$ cat config.mk
export PLATFORM = asap7
export DESIGN_NAME = ks_iter_flat
export DESIGN_NICKNAME = d
export VERILOG_FILES = /design/src/rtl/ks_iter_if.sv /design/src/rtl/ks_iter.sv /design/src/flat_wrapper.sv
export SDC_FILE = /design/constraint.sdc
export NUM_CORES = 1
export LEC_CHECK = 0
export BUFFER_PORTS_ARGS = -buffer_cell BUFx2_ASAP7_75t_R
export CAP_MARGIN = 20
export CORE_MARGIN = 0.5
export CORE_UTILIZATION = 35
export CORNER = WC
export CTS_CLUSTER_SIZE = 40
export DETAILED_ROUTE_END_ITERATION = 6
export PLACE_DENSITY_LB_ADDON = 0.05
export SLEW_MARGIN = 40
export SYNTH_ARGS = -nofsm -noshare
export SYNTH_HDL_FRONTEND = slang
export SYNTH_SLANG_ARGS = --single-unit
$ cat constraint.sdc
# times in ps, capacitances in fF
create_clock -name clk -period 840 [get_ports clk]
set_clock_uncertainty 5 [all_clocks]
set_input_delay 252 -clock clk [delete_from_list [all_inputs] [get_ports clk]]
set_output_delay 252 -clock clk [all_outputs]
set_load 0.5 [all_outputs]
$ cat src/rtl/ks_iter_if.sv
// ks_iter_if: key-in / round-key-out handshake bundle for the DES key schedule.
//   key_valid/key_ready/key_in/decrypt : key acceptance channel (master -> slave)
//   rk_valid/rk_ready/round_key/round_idx/rk_last : round-key stream (slave -> master)
// The slave modport is the key-schedule side; master is the producer/consumer side.
interface ks_iter_if;
  logic        key_valid;
  logic        key_ready;
  logic [1:64] key_in;
  logic        decrypt;
  logic        rk_valid;
  logic        rk_ready;
  logic [1:48] round_key;
  logic [4:0]  round_idx;
  logic        rk_last;

  modport master (
    output key_valid, key_in, decrypt, rk_ready,
    input  key_ready, rk_valid, round_key, round_idx, rk_last
  );

  modport slave (
    input  key_valid, key_in, decrypt, rk_ready,
    output key_ready, rk_valid, round_key, round_idx, rk_last
  );
endinterface

$ cat src/rtl/ks_iter.sv
// ks_iter: iterative DES key-schedule generator.
// Accepts one 64-bit key plus mode bit, then streams ROUNDS round keys
// (K1..K16 for encrypt, K16..K1 for decrypt) one per accepted beat.
//   clk   : rising-edge clock
//   rst_n : synchronous active-low reset
//   bus   : ks_iter_if.slave (key channel in, round-key stream out)
// Parameters:
//   ROUNDS     : round keys per key (1..16); decrypt always starts at index 16
//   SHIFT_MASK : bit r-1 set -> round r rotates by 2, else by 1
//   OUT_REG    : 1 = registered PC-2 output, 0 = combinational PC-2
module ks_iter #(
  parameter int unsigned ROUNDS     = 16,
  parameter logic [15:0] SHIFT_MASK = 16'b0111111011111100,
  parameter bit          OUT_REG    = 1'b1
) (
  input logic     clk,
  input logic     rst_n,
  ks_iter_if.slave bus
);

  typedef enum logic {IDLE, RUN} stateT;

  localparam logic [4:0] LAST_COUNT = 5'(ROUNDS);

  stateT       state, stateNext;
  logic [1:56] cd, cdNext;
  logic [4:0]  idx, idxNext;
  logic [4:0]  count, countNext;
  logic        decMode, decModeNext;
  logic        isLast;
  logic [3:0]  decMaskPos;

  function automatic logic [1:56] pc1(input logic [1:64] k);
    return {k[57], k[49], k[41], k[33], k[25], k[17], k[9],
            k[1],  k[58], k[50], k[42], k[34], k[26], k[18],
            k[10], k[2],  k[59], k[51], k[43], k[35], k[27],
            k[19], k[11], k[3],  k[60], k[52], k[44], k[36],
            k[63], k[55], k[47], k[39], k[31], k[23], k[15],
            k[7],  k[62], k[54], k[46], k[38], k[30], k[22],
            k[14], k[6],  k[61], k[53], k[45], k[37], k[29],
            k[21], k[13], k[5],  k[28], k[20], k[12], k[4]};
  endfunction

  function automatic logic [1:48] pc2(input logic [1:56] c);
    return {c[14], c[17], c[11], c[24], c[1],  c[5],
            c[3],  c[28], c[15], c[6],  c[21], c[10],
            c[23], c[19], c[12], c[4],  c[26], c[8],
            c[16], c[7],  c[27], c[20], c[13], c[2],
            c[41], c[52], c[31], c[37], c[47], c[55],
            c[30], c[40], c[51], c[45], c[33], c[48],
            c[44], c[49], c[39], c[56], c[34], c[53],
            c[46], c[42], c[50], c[36], c[29], c[32]};
  endfunction

  // C and D halves rotate independently; bit 1 / bit 29 wrap to the half's end.
  function automatic logic [1:56] rotl(input logic [1:56] v, input logic two);
    logic [1:28] c, d;
    c = v[1:28];
    d = v[29:56];
    if (two) begin
      c = {c[3:28], c[1:2]};
      d = {d[3:28], d[1:2]};
    end else begin
      c = {c[2:28], c[1]};
      d = {d[2:28], d[1]};
    end
    return {c, d};
  endfunction

  function automatic logic [1:56] rotr(input logic [1:56] v, input logic two);
    logic [1:28] c, d;
    c = v[1:28];
    d = v[29:56];
    if (two) begin
      c = {c[27:28], c[1:26]};
      d = {d[27:28], d[1:26]};
    end else begin
      c = {c[28], c[1:27]};
      d = {d[28], d[1:27]};
    end
    return {c, d};
  endfunction

  assign isLast     = (count == LAST_COUNT);
  // Decrypt undoes the shift of the round being left: mask bit idx-1.
  assign decMaskPos = 4'(idx - 5'd1);

  always_comb begin
    stateNext     = state;
    cdNext        = cd;
    idxNext       = idx;
    countNext     = count;
    decModeNext   = decMode;
    bus.key_ready = 1'b0;
    bus.rk_valid  = 1'b0;
    bus.rk_last   = 1'b0;
    bus.round_idx = '0;
    unique case (state)
      IDLE: begin
        bus.key_ready = 1'b1;
        if (bus.key_valid) begin
          decModeNext = bus.decrypt;
          countNext   = 5'd1;
          stateNext   = RUN;
          // C16D16 equals C0D0, so decrypt starts from the unrotated PC-1 value.
          if (bus.decrypt) begin
            cdNext  = pc1(bus.key_in);
            idxNext = 5'd16;
          end else begin
            cdNext  = rotl(pc1(bus.key_in), SHIFT_MASK[0]);
            idxNext = 5'd1;
          end
        end
      end
      RUN: begin
        bus.rk_valid  = 1'b1;
        bus.round_idx = idx;
        bus.rk_last   = isLast;
        if (bus.rk_ready) begin
          if (isLast) begin
            stateNext = IDLE;
          end else begin
            countNext = count + 5'd1;
            if (decMode) begin
              cdNext  = rotr(cd, SHIFT_MASK[decMaskPos]);
              idxNext = idx - 5'd1;
            end else begin
              // Encrypt applies the shift of the next round: mask bit (idx+1)-1.
              cdNext  = rotl(cd, SHIFT_MASK[idx[3:0]]);
              idxNext = idx + 5'd1;
            end
          end
        end
      end
      default: ;
    endcase
  end

  always_ff @(posedge clk) begin
    if (!rst_n) begin
      state   <= IDLE;
      cd      <= '0;
      idx     <= '0;
      count   <= '0;
      decMode <= 1'b0;
    end else begin
      state   <= stateNext;
      cd      <= cdNext;
      idx     <= idxNext;
      count   <= countNext;
      decMode <= decModeNext;
    end
  end

  if (OUT_REG) begin : gRegOut
    // Registering PC-2 of the next C/D keeps the same one-cycle latency
    // as the combinational variant.
    logic [1:48] rkReg;
    always_ff @(posedge clk) begin
      if (!rst_n) rkReg <= '0;
      else        rkReg <= pc2(cdNext);
    end
    assign bus.round_key = rkReg;
  end else begin : gCombOut
    assign bus.round_key = pc2(cd);
  end

endmodule
$ cat src/flat_wrapper.sv
// flat-port wrapper written by rule: the top's interface ports become plain ports
module ks_iter_flat 
#(
  parameter int unsigned ROUNDS     = 16,
  parameter logic [15:0] SHIFT_MASK = 16'b0111111011111100,
  parameter bit          OUT_REG    = 1'b1
)
  (clk, rst_n, bus_key_valid, bus_key_in, bus_decrypt, bus_rk_ready, bus_key_ready, bus_rk_valid, bus_round_key, bus_round_idx, bus_rk_last);
  ks_iter_if bus_i ();
  input logic clk;
  input logic rst_n;
  input wire logic [$bits(bus_i.key_valid)-1:0] bus_key_valid;
  input wire logic [$bits(bus_i.key_in)-1:0] bus_key_in;
  input wire logic [$bits(bus_i.decrypt)-1:0] bus_decrypt;
  input wire logic [$bits(bus_i.rk_ready)-1:0] bus_rk_ready;
  output wire logic [$bits(bus_i.key_ready)-1:0] bus_key_ready;
  output wire logic [$bits(bus_i.rk_valid)-1:0] bus_rk_valid;
  output wire logic [$bits(bus_i.round_key)-1:0] bus_round_key;
  output wire logic [$bits(bus_i.round_idx)-1:0] bus_round_idx;
  output wire logic [$bits(bus_i.rk_last)-1:0] bus_rk_last;
  assign bus_i.key_valid = bus_key_valid;
  assign bus_i.key_in = bus_key_in;
  assign bus_i.decrypt = bus_decrypt;
  assign bus_i.rk_ready = bus_rk_ready;
  assign bus_key_ready = bus_i.key_ready;
  assign bus_rk_valid = bus_i.rk_valid;
  assign bus_round_key = bus_i.round_key;
  assign bus_round_idx = bus_i.round_idx;
  assign bus_rk_last = bus_i.rk_last;
  ks_iter #(.ROUNDS(ROUNDS), .SHIFT_MASK(SHIFT_MASK), .OUT_REG(OUT_REG)) u_core (.clk(clk), .rst_n(rst_n), .bus(bus_i));
endmodule
Word-level counts from Yosys, hierarchy flattened --
Memory sizes are Yosys's and may differ from the RTL's. A register that Yosys moved wholly into a read port is not among the register bits. Cells that the tools add are included.
Word-level totals: register bits 116, bits in read-only memories 32, memories 2
Memory list:
- (no name shown) | words 16, width 1, rd ports 1, clocked after Yosys merged registers in 0, wr ports 0, line ks_iter.sv:125 | cdNext = rotr(cd, SHIFT_MASK[decMaskPos]);
- (no name shown) | words 16, width 1, rd ports 1, clocked after Yosys merged registers in 1, wr ports 0, line ks_iter.sv:129 | cdNext = rotl(cd, SHIFT_MASK[idx[3:0]]);
Operators by class: add/subtract/negate cells 3, order comparisons 2, eq/ne operators 4, muxes and demuxes 32, bitwise operators 1, reduce and logical (&&, ||, !) cells 2
Operators by type and width (number):
- $mux W56 | 5
- $mux W28 | 4
- $pmux W56 S2 | 1
- $mux W5 | 9
- $pmux W5 S2 | 2
- $add A5 B1 Y5 const B | 2
- $lt A4 B5 Y1 const B | 2
- $mux W1 | 8
- $mux W4 | 2
- $ne A2 B2 Y1 const B | 3
- $eq A5 B5 Y1 const B | 1
- $sub A5 B1 Y5 const B | 1
- $reduce_and A3 Y1 | 1
- $pmux W1 S2 | 1
- $reduce_and A2 Y1 | 1
- $not A1 Y1 | 1

Longest topological paths before layout --
depth after elaboration 8, mapped depth 9, gate-level depth less buffers 5

Least setup slack after synthesis --
OpenSTA, ideal clock, no wires.
kind input -> register, from input bus_rk_ready, to register u_core.gRegOut.rkReg (netlist bit u_core.bus.round_key[5]), setup time 27.3 ps, data arrival time 508.5 ps, required time 807.7 ps, path slack 299.2 ps, stages on the path 8, buffers on the path 3, path through INVx1 AO211x2 AND2x4 BUFx6f BUFx6f AO32x1 AO32x1 BUFx3
Between the ends: cells in the longest elaborated chain, start to end 2
RTL lines:
- start: declaration | line flat_wrapper.sv:15 | input wire logic [$bits(bus_i.rk_ready)-1:0] bus_rk_ready;
- $mux W56 | line ks_iter.sv:119 | if (bus.rk_ready) begin
- $pmux W56 S2 | line ks_iter.sv:98 | unique case (state)
- end signal: assignment | line ks_iter.sv:161 | else rkReg <= pc2(cdNext);
- end: declaration | line ks_iter.sv:158 | logic [1:48] rkReg;
Every way passes these cells. The select of a mux whose other input is x is not followed. A chain may end at the register's enable or synchronous reset.

Final worst setup path --
from register u_core.state, to output bus_rk_last
Between the ends: cells in the longest elaborated chain, start to end 1
RTL lines:
- start: declaration | line ks_iter.sv:25 | stateT state, stateNext;
- start signal: assignment | line ks_iter.sv:147 | state <= stateNext;
- $mux W1 | line ks_iter.sv:98
- end: declaration | line flat_wrapper.sv:20 | output wire logic [$bits(bus_i.rk_last)-1:0] bus_rk_last;
Every way passes these cells.

==> results.py <==
metrics = {
    "run_status": {
        "status": "completed",
    },
    "placed_design": {
        "place_congestion": 0.526,
        "place_inst": 1046,
        "port-buffer-count": 116,
        "dpl.hpwl_um": 1700,
    },
    "grt": {
        "grt-ovfl-total": 0,
        "grt_pass1_vias": 7836,
        "grt_max_degree": 58,
        "grtUsageTotal": 0.0985,
        "grt_pass1_wl_um": 4090,
    },
    "routing": {
        "vias": 8303,
        "wl_per_cell_um": 2.50,
        "first_iter_violations": 241,
        "detail_route.vias_per_cell": 7.79,
        "drt-total-wl_um": 2660,
        "dr.pass1.iters": 3,
        "drc": 0,
        "ant_nets": 0,
    },
    "critical_path": {
        "cp_cell_sequence": "INVx1 -> AND3x1 -> BUFx2",
        "crit_slowest_cell": "DFFHQNx3",
        "crit_family": "flip-flops",
        "worstSetupStartpointType": "flop",
        "path_buf_inv": 2,
        "reg2reg_from": "u_core.state$_SDFF_PN0_",
        "critPathMaxFanout": 28,
        "crit_arrival_ps": 430,
        "cp.required_ps": 583,
        "worstSetupPathType": "reg -> out",
        "crit_path_start": "u_core.state$_SDFF_PN0_",
        "max_stage_delay_ps": 172,
        "end_kind": "output pin",
    },
    "clock_tree": {
        "clockBufferDepth": 2,
        "clock_latency_ps": 96,
        "hold_buffers": 0,
        "cts_root_buf": "BUFx4",
        "cts_buffers": 9,
        "ctsHtreeMaxLevel": 3,
        "cts.sinks": 69,
        "cts_setup_buffers": 0,
        "cts-resized-gates": 0,
        "cts_tree": "built",
        "clk_pin_slew_ps": 38,
    },
    "floorplanning": {
        "io_pins": 125,
        "initial_utilization": 0.358,
        "fp.dieW_um": 18.0,
        "rows": 62,
        "die-area_sq_um": 326,
        "core_sq_um": 284,
        "die_height_um": 18.0,
    },
    "timing": {
        "rsz0062_at_grt": "false",
        "slew_viol_final": 0,
        "finalHoldViolCount": 0,
        "setup_violations": 0,
        "tns_ps": 0,
        "relSlewSlack": 0.437,
        "fin_crit_ps": 687,
        "whs_ps": 115,
        "fmax_mhz": 1460,
        "min_period_over_period": 0.818,
        "worst_pin_slew_ps": 180,
    },
    "finish": {
        "instances_no_fill": 1066,
        "nets": 1006,
        "drive_above_1_share": 0.447,
        "area.growth.synth_to_final_pct": 1.35,
        "diodes": 0,
    },
    "synthesis": {
        "synth.area.top_cells": "DFFHQNx1 20%, AO32x1 13%, AND2x2 10%",
        "syn_area_sq_um": 102,
        "synth-async-reset-ratio": 0,
        "yosysUniqueCellTypes": 32,
        "yosysMostFrequentCell": "BUFx2",
        "netlist_instances": 980,
        "synth-seq-area-share": 0.198,
        "synth_warnings": 1,
        "synthFlopType": "DFFHQNx1",
        "synth.avg_cell_area_sq_um": 0.104,
        "yosys-top-cells-count": "135 x BUFx2, 127 x INVx1, 117 x AND2x2",
        "synth_top_cell_by_area": "DFFHQNx1",
        "synth_top_area_frac": 0.198,
        "synth_nets": 1049,
        "ys_seq_elements": 69,
    },
    "pwr": {
        "powerDensity_nw_per_um2": 2460,
        "p_leak_nw": 1280,
        "ir_drop_mv": 0.636,
        "power_mw": 0.253,
    },
    "worst_hold_path": {
        "worstHoldStart": "u_core.count[2]$_SDFFE_PN0P_",
        "hold_class": "reg -> reg",
    },
    "run": {
        "cap_violations": 0,
    },
}
-- through the flow --
stage               setup slack, ps  instance area, sq um   util
global route                    132                   103  0.363
global placement                174                  98.5  0.347
finish                          153                   103  0.363
CTS                             146                   102  0.361
detailed placement              175                   100  0.354
floorplan                       299                   102      -
-- sequential cells by signal, indices dropped and copies added, names as in the netlist, named ones only --
signal / count
u_core.count: 5
u_core.bus.round_key: 1
u_core.idx: 5
u_core.state: 1
u_core.decMode: 1
u_core.cd: 55
-- layout by cell type (no fill, tap or decap), types with 2 or more instances in the layout --
master / n
AND4x1: 5
AOI211x1: 2
INVx3: 3
OA21x2: 7
OR2x2: 56
BUFx4: 10
DFFHQNx3: 3
BUFx6f: 14
BUFx12f: 2
AND2x2: 117
NOR2x1: 11
BUFx3: 4
AO21x1: 60
INVx1: 124
BUFx2: 124
XOR2x2: 2
AND2x4: 2
OR4x1: 2
AOI21x1: 57
AO221x1: 3
DFFHQNx1: 65
AND3x1: 60
NAND2x1: 5
AO32x1: 113
OA211x2: 64
OR3x1: 10
-- layer usage --
metal	vias up	wire length, um	GRT usage
M7	-	0	0
M6	0	0	0
M5	0	50	0.0158
M4	62	136	0.0197
M3	324	1320	0.208
M2	4686	1150	0.232
M1	3231	-	-
-- where the power goes --
| part | total (mW) | internal [mW] | switching, mW |
|---|---|---|---|
| logic | 0.0963 | 0.0506 | 0.0446 |
| registers | 0.0938 | 0.0848 | 0.00882 |
| clock network | 0.0632 | 0.0326 | 0.0306 |
-- tightest hold or removal path: stages (launching register included) --
cell      delay [ps]
DFFHQNx1          97
OAI22x1           20
AND2x2            28
-- path summary, 6_finish.rpt --
check                                 end  slack [ps]  cells past startpoint
min reg2reg  u_core.count[2]$_SDFFE_PN0P_         115                      2
max reg2reg    u_core.cd[50]$_SDFFE_PN0P_         299                      4
max                           bus_rk_last         153                      3
min          u_core.count[2]$_SDFFE_PN0P_         115                      2
-- area by class of cell --
type	instances	area (sq um)
clock buffers	14	1.82
multi-input cells	585	59.3
flip-flops and latches	69	20.2
fillers	1615	181
well taps	124	3.62
inverters	127	5.64
clock inverters	2	0.146
repair buffers	145	12.3
-- cells by family after synthesis --
logic type      Yosys count  synth area share
buf+inv                 326             0.219
simple gates            272             0.238
flops                    69             0.198
xor+xnor                  3           0.00473
compound gates          310             0.341
Note: power is estimated with default switching activity, not from simulation.
